$ cat src/rtl/alu_seq.sv
`default_nettype none
// ============================================================================
// Module   : alu_seq
// Purpose  : Small sequential ALU. add/sub/and finish in a single cycle
//            through a DONE state. mul is an unsigned shift-add multiplier
//            that runs one partial-product bit per CALC cycle.
// Ports    : clk    - system clock, rising edge
//            rst_n  - asynchronous active-low reset
//            start  - request, sampled only while IDLE
//            sel    - 00 add, 01 sub, 10 mul, 11 and
//            A, B   - unsigned WIDTH-bit operands
//            Y      - registered 2*WIDTH-bit result, held between operations
//            busy   - high whenever the FSM is not IDLE
//            done   - one-cycle pulse while Y is freshly valid
//            zero   - (ALU_SEQ_FLAGS_EN only) Y == 0, registered with Y
//            neg    - (ALU_SEQ_FLAGS_EN only) sub result negative
// Config   : define ALU_SEQ_FLAGS_EN to add the zero/neg flag outputs.
// Revision : 1.0 - initial release
// ============================================================================
module alu_seq #(
  parameter int WIDTH = 4
) (
  input  logic               clk,
  input  logic               rst_n,
  input  logic               start,
  input  logic [1:0]         sel,
  input  logic [WIDTH-1:0]   A,
  input  logic [WIDTH-1:0]   B,
  output logic [2*WIDTH-1:0] Y,
  output logic               busy,
`ifdef ALU_SEQ_FLAGS_EN
  output logic               zero,
  output logic               neg,
`endif
  output logic               done
);

  localparam int c_CNT_W = $clog2(WIDTH + 1);

  localparam logic [1:0] c_IDLE = 2'd0;
  localparam logic [1:0] c_CALC = 2'd1;
  localparam logic [1:0] c_DONE = 2'd2;

  localparam logic [1:0] c_OP_ADD = 2'b00;
  localparam logic [1:0] c_OP_SUB = 2'b01;
  localparam logic [1:0] c_OP_MUL = 2'b10;
  localparam logic [1:0] c_OP_AND = 2'b11;

  localparam logic [c_CNT_W-1:0] c_LAST = c_CNT_W'(WIDTH - 1);

  logic [1:0]         r_state;
  logic [WIDTH-1:0]   r_a;
  logic [WIDTH-1:0]   r_b;      // shifted right as multiplier bits are consumed
  logic [1:0]         r_sel;
  logic [c_CNT_W-1:0] r_cnt;
  logic [2*WIDTH-1:0] r_acc;    // private partial product, never drives Y

  logic [WIDTH:0]     w_diff;
  logic [2*WIDTH-1:0] w_fast;
  logic [2*WIDTH-1:0] w_term;
  logic [2*WIDTH-1:0] w_acc_next;
  logic               w_last;

  // Single-cycle results come straight from the inputs on the accepting
  // edge, so Y is already valid when DONE is entered.
  assign w_diff = {1'b0, A} - {1'b0, B};

  always_comb begin
    w_fast = '0;
    case (sel)
      c_OP_ADD: w_fast = {{(WIDTH-1){1'b0}}, ({1'b0, A} + {1'b0, B})};
      c_OP_SUB: w_fast = {{(WIDTH-1){w_diff[WIDTH]}}, w_diff};
      c_OP_AND: w_fast = {{WIDTH{1'b0}}, (A & B)};
      default:  w_fast = '0;
    endcase
  end

  // Partial product for the multiplier bit currently at r_b[0].
  assign w_term     = r_b[0] ? ({{WIDTH{1'b0}}, r_a} << r_cnt) : '0;
  assign w_acc_next = r_acc + w_term;
  // Only mul ever occupies CALC; any other latched op leaves immediately.
  assign w_last     = (r_cnt == c_LAST) || (r_sel != c_OP_MUL);

  always_ff @(posedge clk or negedge rst_n) begin
    if (!rst_n) begin
      r_state <= c_IDLE;
      r_a     <= '0;
      r_b     <= '0;
      r_sel   <= '0;
      r_cnt   <= '0;
      r_acc   <= '0;
      Y       <= '0;
`ifdef ALU_SEQ_FLAGS_EN
      zero    <= 1'b0;
      neg     <= 1'b0;
`endif
    end else begin
      case (r_state)
        c_IDLE: begin
          if (start) begin
            r_a   <= A;
            r_b   <= B;
            r_sel <= sel;
            r_cnt <= '0;
            r_acc <= '0;
            if (sel == c_OP_MUL) begin
              r_state <= c_CALC;
            end else begin
              r_state <= c_DONE;
              Y       <= w_fast;
`ifdef ALU_SEQ_FLAGS_EN
              zero    <= (w_fast == '0);
              neg     <= (sel == c_OP_SUB) && w_diff[WIDTH];
`endif
            end
          end
        end
        c_CALC: begin
          r_acc <= w_acc_next;
          r_b   <= r_b >> 1;
          if (w_last) begin
            r_state <= c_DONE;
            r_cnt   <= '0;
            Y       <= w_acc_next;
`ifdef ALU_SEQ_FLAGS_EN
            zero    <= (w_acc_next == '0);
            neg     <= 1'b0;
`endif
          end else begin
            r_cnt <= r_cnt + c_CNT_W'(1);
          end
        end
        c_DONE: begin
          r_state <= c_IDLE;
        end
        default: begin
          r_state <= c_IDLE;
        end
      endcase
    end
  end

  assign busy = (r_state != c_IDLE);
  assign done = (r_state == c_DONE);

endmodule
`default_nettype wire
$ cat config.mk
export PLATFORM = ihp-sg13g2
export DESIGN_NAME = alu_seq
export DESIGN_NICKNAME = d
export VERILOG_FILES = /design/src/rtl/alu_seq.sv
export SDC_FILE = /design/constraint.sdc
export NUM_CORES = 1
export LEC_CHECK = 0
export ABC_CLOCK_PERIOD_IN_PS = 3100
export BUFFER_PORTS_ARGS = -buffer_cell sg13g2_buf_2
export CORE_ASPECT_RATIO = 0.6
export CORE_UTILIZATION = 50
export CTS_BUF_LIST = sg13g2_buf_8
export CTS_CLUSTER_DIAMETER = 50
export DETAILED_ROUTE_END_ITERATION = 10
export GPL_TIMING_DRIVEN = 0
export PLACE_DENSITY = 0.77
export SLEW_MARGIN = 10
export SYNTH_ARGS = -nofsm -noshare
export SYNTH_HDL_FRONTEND = slang
export SYNTH_SLANG_ARGS = --single-unit
$ cat constraint.sdc
create_clock -name clk -period 3.1 [get_ports clk]
set_clock_uncertainty 0.05 [all_clocks]
set_input_delay 0.62 -clock clk [delete_from_list [all_inputs] [get_ports clk]]
set_output_delay 0.62 -clock clk [all_outputs]
set_load 0.05 [all_outputs]
## Word-level counts from Yosys, hierarchy flattened

Cells that the tools add are included.

- Bits in registers: 31
- Output and inout port bits: 10
- Latch bits: 0
- Memories kept: 0
- RAM bits: 0
- Memory bits (read-only): 0
- Word-level logic and storage cells: 49

- Div/mod/pow operators: 0
- $lt $le $gt $ge: 0
- Reductions and logical operators: 9
- Add/sub/neg operators: 4
- Equality and inequality tests: 10
- Bitwise gates (word level): 1
- Muxes and demuxes: 17
- Multiply operators: 0
- Shift operators: 1

Operators with widths:

| operator | count |
|---|---|
| 8-bit 2-to-1 mux | 5 |
| 8-bit one-hot mux with 2 select lines | 2 |
| 8-bit one-hot mux with 3 select lines | 1 |
| 8-bit adder | 1 |
| 2-bit inequality test (second input constant) | 4 |
| 4-bit one-hot mux with 2 select lines | 1 |
| 4-bit by 3-bit left shift with 8-bit output | 1 |
| 2-bit equality test (second input constant) | 3 |
| 2-bit 2-to-1 mux | 3 |
| 3-bit 2-to-1 mux | 2 |
| 3-bit one-hot mux with 2 select lines | 1 |
| 2-bit AND reduction | 3 |
| 4-bit by 4-bit adder with 5-bit output | 1 |
| 4-bit by 4-bit subtractor with 5-bit output | 1 |
| 4-bit bitwise AND | 1 |
| 2-bit by 1-bit equality test with 1-bit output (second input constant) | 2 |
| 2-bit logical NOT | 2 |
| 4-bit 2-to-1 mux | 1 |
| 2-bit one-hot mux with 2 select lines | 1 |
| 4-bit AND reduction | 1 |
| 2-bit nonzero test | 2 |
| 3-bit by 1-bit adder with 3-bit output (second input constant) | 1 |
| 3-bit by 2-bit equality test with 1-bit output (second input constant) | 1 |
| 1-bit logical OR | 1 |

## Logic depth before layout (Yosys ltp)

Gate-level depths: netlist of the first run.

- Word-level depth: 5
- Gate-level depth with buffers: 11
- Mapped depth without buffers: 9

## Worst setup path after synthesis of the first run

Ideal clock, no wire load.

- Kind: in2reg
- Start point: input A[0]
- End point: register Y[4]
- Buffers on the path: 1
- Setup time: 0.123 ns
- Path slack: 1.304 ns
- Arrival: 1.622 ns
- Required time: 2.927 ns
- Stages: 10
- Path through: buf_1 > nand2b_1 > a21o_1 > a21oi_1 > o21ai_1 > o21ai_1 > o21ai_1 > nand2b_1 > o21ai_1 > mux2_1

- Longest elaborated chain between the ends: 5
- Elaborated cells between the ends (all ways): 6
- Those cells by class: add/sub: 2; mux: 4

Ends and longest elaborated chain:

| element | RTL line | RTL |
|---|---|---|
| start, declared | 27 | `input logic [WIDTH-1:0] A,` |
| 4-bit by 4-bit subtractor with 5-bit output or 4-bit by 4-bit adder with 5-bit output (tied branches) | 66, 71 |  |
| 8-bit one-hot mux with 3 select lines * | 70 | `case (sel)` |
| 8-bit 2-to-1 mux * | 106 | `if (sel == c_OP_MUL) begin` |
| 8-bit 2-to-1 mux * | 100 | `if (start) begin` |
| 8-bit one-hot mux with 2 select lines * | 98 | `case (r_state)` |
| end signal, assigned | 110 | `Y <= w_fast;` |
| end signal, assigned | 124 | `Y <= w_acc_next;` |
| end, declared | 29 | `output logic [2*WIDTH-1:0] Y,` |

Every way passes the cells marked *; elsewhere a longest branch is shown, timed or not. The select of a mux whose other input is x is not followed.
A chain may end at the register's enable or synchronous reset.

## Final worst setup path of the first run

- Start point: register r_a[0]
- End point: register Y[7]

- Longest elaborated chain between the ends: 5

Ends and longest elaborated chain:

| element | RTL line | RTL |
|---|---|---|
| start, declared | 52 | `logic [WIDTH-1:0] r_a;` |
| start signal, assigned | 87 | `r_a <= '0;` |
| start signal, assigned | 101 | `r_a <= A;` |
| 4-bit by 3-bit left shift with 8-bit output | 79 | `assign w_term = r_b[0] ? ({{WIDTH{1'b0}}, r_a} << r_cnt) : '0;` |
| 8-bit 2-to-1 mux | 79 |  |
| 8-bit adder | 80 | `assign w_acc_next = r_acc + w_term;` |
| 8-bit 2-to-1 mux | 121 | `if (w_last) begin` |
| 8-bit one-hot mux with 2 select lines | 98 |  |

Every way passes these cells. The select of a mux whose other input is x is not followed.

==> results.tsv, run 1 <==
metric	value	unit
die-area	0.0162	mm2
drt_pass1_iterations	4	
arrival	2.07	ns
dpl.hpwl	6.94	mm
layout.nets	359	
die_h	106	um
cts_hold_buffers	0	
multiInputGateArea	0.00229	mm2
insertion_delay	0.17	ns
insertedDiodeCount	0	
fmax	477	MHz
critPathSlowestCell	a221oi_1	
metal2_length	4.11	mm
grt_pass1_wl	14.3	mm
grt_overflow_total	0	
drv_fanout	0	
synth.avg_cell_area	14.2	um2
power_leakage	229	nW
cap_violations	0	
cpMostUsedCell	a221oi_1	
yosysUniqueCellTypes	33	
syn_area	0.00419	mm2
dr_wl_metal4	214	um
hp-class	flip-flop to flip-flop	
viasPerCell	6.48	
drt-initial-drc-count	136	
yosys-top-cells-area	dfrbpq_1 36%, o21ai_1 8.0%, nand2_1 5.2%	
grt_antenna_before_repair	0	
grt_setup_unrepaired	no	
post-route-period-util	0.676	
critPathLaunchType	flip-flop	
track_usage	0.0797	
path_max_fanout	8	
chipWidth	153	um
criticalPathCategory	flip-flop to flip-flop	
status	completed	
crit_chain	buf_8 > buf_1 > and2_2 > o21ai_1 > nand4_1 > a22oi_1 > nand3_1 > a221oi_1 > a21oi_1 > xnor2_1 > a221oi_1	
n_tap_cell	0	
antenna_left	0	
synth_ff_type	dfrbpq_1	
start_util	0.524	
ys_ff_latch	31	
grt_pass1_vias	2392	
clockBufferDepth	2	
io_pins	23	
ys_warn_count	1	
peakVddDrop	3680	uV
path_clk_slew	0.02	ns
yosysSeqAreaShare	0.362	
total_power	1.46	mW
globalplace.congestion	0.487	
wl_metal3	4.39	mm
areaGrowthSynthToFinish	12.8	%
grt_max_degree	9	
cts_tree	done	
wl_per_cell	25.6	um
drc_errors	0	
worstMarginPinSlew	0.281	ns
cts-resized-gates	0	
cts_root_buf	buf_8	
required	3.07	ns
drive_above_1_share	0.125	
finalHoldViolCount	0	
p_per_area	308	mW/mm2
postCtsSetupBuffers	0	
synthesis.nets	309	
drv_slew	0	
endpoint_kind	flip-flop	
regArea	0.00152	mm2
synth_top_area_cell	dfrbpq_1	
synthCells	296	
clkSinkCount	31	
max_slew_margin	0.888	
num_rows	18	
port_buffers	19	
vias	2235	
yosysTopAreaCellShare	0.362	
n_fill_cell	451	
fin_setup_tns	0	ns
cts-buffers-inserted	9	
postRouteWirelength	8.83	mm
final-setup-viol-count	0	
slowest_delay	0.26	ns
cts_htree_levels	3	
core_area	0.00800	mm2
fin_crit	2.10	ns
## critical path, delay by kind of cell (launching register included)
| kind | cells | cell delay, ns |
|---|---|---|
| AOI/OAI and AO/OA | 5 | 0.82 |
| and+or+nand+nor | 3 | 0.52 |
| buffers and inverters | 2 | 0.22 |
| DFF | 1 | 0.18 |
| xor gates and xnor gates | 1 | 0.14 |
## metrics by stage
step	hold WS [ns]	util	setup slack [ns]	cells	cell area, um2
CTS	0.236	0.591	1.03	345	4730
global route	0.254	0.591	0.841	345	4730
finish	0.234	0.591	1.00	345	4730
global placement	0.222	0.546	1.10	315	4370
detailed placement	0.229	0.564	1.04	335	4510
floorplan	0.213	-	1.30	296	4190
## registers in the layout (all words and copies together), names as in the netlist
name and flops:
r_cnt 3, r_state 2, r_b 4, Y 8, r_acc 8, r_a 4
r_sel 2
## cell usage after synthesis, types with 2 or more instances
library cell / instances
nor2_1: 24
mux2_1: 11
nand3b_1: 4
buf_16: 2
nand4_1: 7
mux2_2: 2
a21oi_1: 23
a22oi_1: 9
buf_8: 4
dfrbpq_1: 31
buf_1: 8
xor2_1: 5
nand2_1: 30
a21o_1: 6
nand3_1: 12
nor3_1: 6
nand2b_1: 11
o21ai_1: 37
xnor2_1: 9
buf_4: 2
inv_1: 20
or2_1: 2
nor2b_1: 12
a221oi_1: 4
and2_1: 7
## cell usage in the layout, fill, tap and decap left out, types with 5 or more instances in the layout
master / instances
a21o_1: 6
a21oi_1: 23
a22oi_1: 9
and2_1: 7
buf_1: 28
buf_2: 19
buf_8: 13
dfrbpq_1: 31
inv_1: 21
mux2_1: 11
nand2_1: 30
nand2b_1: 11
nand3_1: 12
nand4_1: 7
nor2_1: 24
nor2b_1: 12
nor3_1: 6
o21ai_1: 37
xnor2_1: 9
xor2_1: 5
## final timing paths
path / depth (start not counted) / slack (ns) / to / start
max: 11 / 1.00 / Y[7] / r_a[0]
min: 2 / 0.23 / Y[2] / Y[2]
max reg2reg: 11 / 1.00 / Y[7] / r_a[0]
min reg2reg: 2 / 0.23 / Y[2] / Y[2]
max in group asynchronous: 3 / 1.83 / Y[2] / rst_n
min in group asynchronous: 1 / 0.59 / r_b[2] / rst_n
## metal layers
| metal | global-route usage | up-vias | share of wire |
|---|---|---|---|
| Metal1 | - | 1143 | - |
| Metal2 | 0.176 | 1035 | 0.47 |
| Metal3 | 0.140 | 53 | 0.50 |
| Metal4 | 0.00503 | 4 | 0.024 |
| Metal5 | 0.00217 | - | 0.012 |
## report_power, final
part,internal (mW),switching (mW)
combinational,0.172,0.258
sequential,0.653,0.0397
clock,0.213,0.121
## area by class of cell
class	count	share of cell area
timing repair buffer	39	0.0672
multi-input combinational	229	0.485
sequential	31	0.321
inverter	20	0.0230
clock buffer	9	0.0449
clock inverter	1	0.00115
buffer	16	0.0576
## cells by family (layout without fill, tap and decap cells)
logic type | count (synthesis) | in the layout | share of synthesized area
buf+inv | 36 | 85 | 0.0909
flops | 31 | 31 | 0.362
simple gates | 122 | 122 | 0.253
compound gates | 80 | 80 | 0.189
mux | 13 | 13 | 0.0571
xor+xnor | 14 | 14 | 0.0485
Note: power is estimated with default switching activity, not from simulation.
==> inputs of run 2 (changes only) <==
--- a/config.mk
+++ b/config.mk
@@ -5,7 +5,7 @@
 export SDC_FILE = /design/constraint.sdc
 export NUM_CORES = 1
 export LEC_CHECK = 0
-export ABC_CLOCK_PERIOD_IN_PS = 3100
+export ABC_CLOCK_PERIOD_IN_PS = 2110
 export BUFFER_PORTS_ARGS = -buffer_cell sg13g2_buf_2
 export CORE_ASPECT_RATIO = 0.6
 export CORE_UTILIZATION = 50
==> constraint.sdc (replaced) <==
create_clock -name clk -period 2.11 [get_ports clk]
set_clock_uncertainty 0.05 [all_clocks]
set_input_delay 0.422 -clock clk [delete_from_list [all_inputs] [get_ports clk]]
set_output_delay 0.422 -clock clk [all_outputs]
set_load 0.05 [all_outputs]
==> run 2 against run 1 <==
Against the previous run:
- sequential power up 47%
- combinational power up 48%
- sequential share of layout area down 0.17 points
- routed wire length down 0.18%
- critical path type unchanged
- power up 47%
- largest cell class unchanged
- register-to-register slack worse by 0.87 ns
- core utilization up 0.32 points
- largest power group unchanged
- worst setup slack worse by 0.87 ns
- non-clock buffer count up 3
- cell area up 0.54%
==> results.tsv, run 2 (synthesized netlist as in run 1, its figures left out) <==
metric	value	unit
status	completed	
critPathLaunchType	flip-flop	
crit_chain	buf_16 > buf_1 > a21o_1 > nand3_1 > nand4_1 > a22oi_1 > a221oi_1 > nor3_2 > a21oi_1 > xnor2_1 > a221oi_1	
placed_area	0.00451	mm2
grt_max_degree	9	
clockBufferDepth	2	
crit_family	compound AO/OA/AOI/OAI gates	
cpMostUsedCell	a221oi_1	
postRouteWirelength	8.82	mm
dr_wl_metal4	294	um
metal2_length	4.07	mm
endpoint_kind	flip-flop	
grt_pass1_vias	2392	
wl_metal3	4.35	mm
slowest_delay	0.21	ns
port_buffers	19	
drv_fanout	0	
grt_overflow_total	0	
hp-class	flip-flop to flip-flop	
cts-buffers-inserted	9	
layout_common_cells	37 x o21ai_1, 31 x dfrbpq_1, 30 x nand2_1	
insertedDiodeCount	0	
antenna_left	0	
chipWidth	153	um
arrival	1.94	ns
grt_antenna_before_repair	0	
p_per_area	451	mW/mm2
grt_setup_unrepaired	no	
instances_no_fill	348	
num_rows	18	
cts_root_buf	buf_8	
path_max_fanout	8	
wl_per_cell	25.3	um
cts_hold_buffers	0	
cts_htree_levels	3	
n_tap_cell	0	
cap_violations	0	
worstMarginPinSlew	0.293	ns
io_pins	23	
grt_pass1_wl	14.3	mm
track_usage	0.0797	
reg_top3	Y (8), r_acc (8)	
path_clk_slew	0.02	ns
crit_buf_inv	2	
viasPerCell	6.46	
die-area	0.0162	mm2
finalHoldViolCount	0	
cts_tree	done	
n_fill_cell	452	
post-route-period-util	0.935	
drt-initial-drc-count	133	
total_power	2.14	mW
globalplace.congestion	0.487	
drive_above_1_share	0.129	
final_common_cell	o21ai_1	
clkSinkCount	31	
criticalPathCategory	flip-flop to flip-flop	
drc_errors	0	
peakVddDrop	5410	uV
drt_pass1_iterations	4	
critPathSlowestCell	nand4_1	
power_leakage	227	nW
vias	2249	
fmax	507	MHz
areaGrowthSynthToFinish	13.4	%
die_h	106	um
finalInstanceArea	0.00475	mm2
final-setup-viol-count	0	
start_util	0.524	
core_area	0.00800	mm2
max_slew_margin	0.883	
layout.nets	362	
fin_setup_tns	0	ns
dp_cells	335	
required	2.08	ns
insertion_delay	0.17	ns
fin_crit	1.97	ns
drv_slew	0	
dpl.hpwl	6.94	mm
run 2: changes by cell type in the layout (fill, tap and decap cells not counted):
cell / before / now
buf_2: 19 / 21
buf_1: 28 / 29
run 2: worst paths after layout:
| check | startpoint | to | slack [ns] | cells past startpoint |
|---|---|---|---|---|
| min | Y[2] | Y[2] | 0.23 | 2 |
| min reg2reg | Y[2] | Y[2] | 0.23 | 2 |
| max | r_acc[0] | Y[7] | 0.14 | 11 |
| min in group asynchronous | rst_n | r_b[2] | 0.39 | 1 |
| max in group asynchronous | rst_n | r_state[1] | 1.04 | 3 |
| max reg2reg | r_acc[0] | Y[7] | 0.14 | 11 |
run 2: layer usage:
metal / up-vias / global-route usage / share of wire
Metal5: - / 0.00217 / 0.012
Metal4: 7 / 0.00503 / 0.033
Metal3: 53 / 0.140 / 0.49
Metal2: 1038 / 0.176 / 0.46
Metal1: 1151 / - / -
run 2: metrics by stage:
stage | setup WS [ns] | hold WS, ns | util
floorplan | 0.473 | 0.213 | -
global placement | 0.206 | 0.222 | 0.546
detailed placement | 0.0773 | 0.229 | 0.564
CTS | 0.0362 | 0.236 | 0.591
global route | 0.00499 | 0.254 | 0.594
finish | 0.137 | 0.234 | 0.594
run 2: what timing repair did:
| action | 4_1_cts | 5_1_grt |
|---|---|---|
| setup buffers | 0 | 3 |
| resized for setup | 0 | 1 |
| endpoints found under the setup margin | 0 | 2 |
run 2: area by class of cell:
class | instances | area, um2 | area share
Buffer | 16 | 272 | 0.0573
Timing Repair Buffer | 42 | 343 | 0.0721
Inverter | 20 | 109 | 0.0229
Multi-Input combinational cell | 229 | 2290 | 0.482
Sequential cell | 31 | 1520 | 0.319
Clock buffer | 9 | 212 | 0.0447
Clock inverter | 1 | 5.44 | 0.00115
run 2: tightest hold or removal path: cells and delay by family, from the launching register on:
family / cells / cell delay (ns)
AND/OR/NAND/NOR: 1 / 0.04
flip-flops: 1 / 0.17
AO/OA/AOI/OAI: 1 / 0.04
run 2: report_power, final:
part	total [mW]	internal (mW)	switching, mW
sequential	1.02	0.959	0.0584
combinational	0.638	0.257	0.381
clock	0.488	0.313	0.174
total	2.14	1.53	0.613
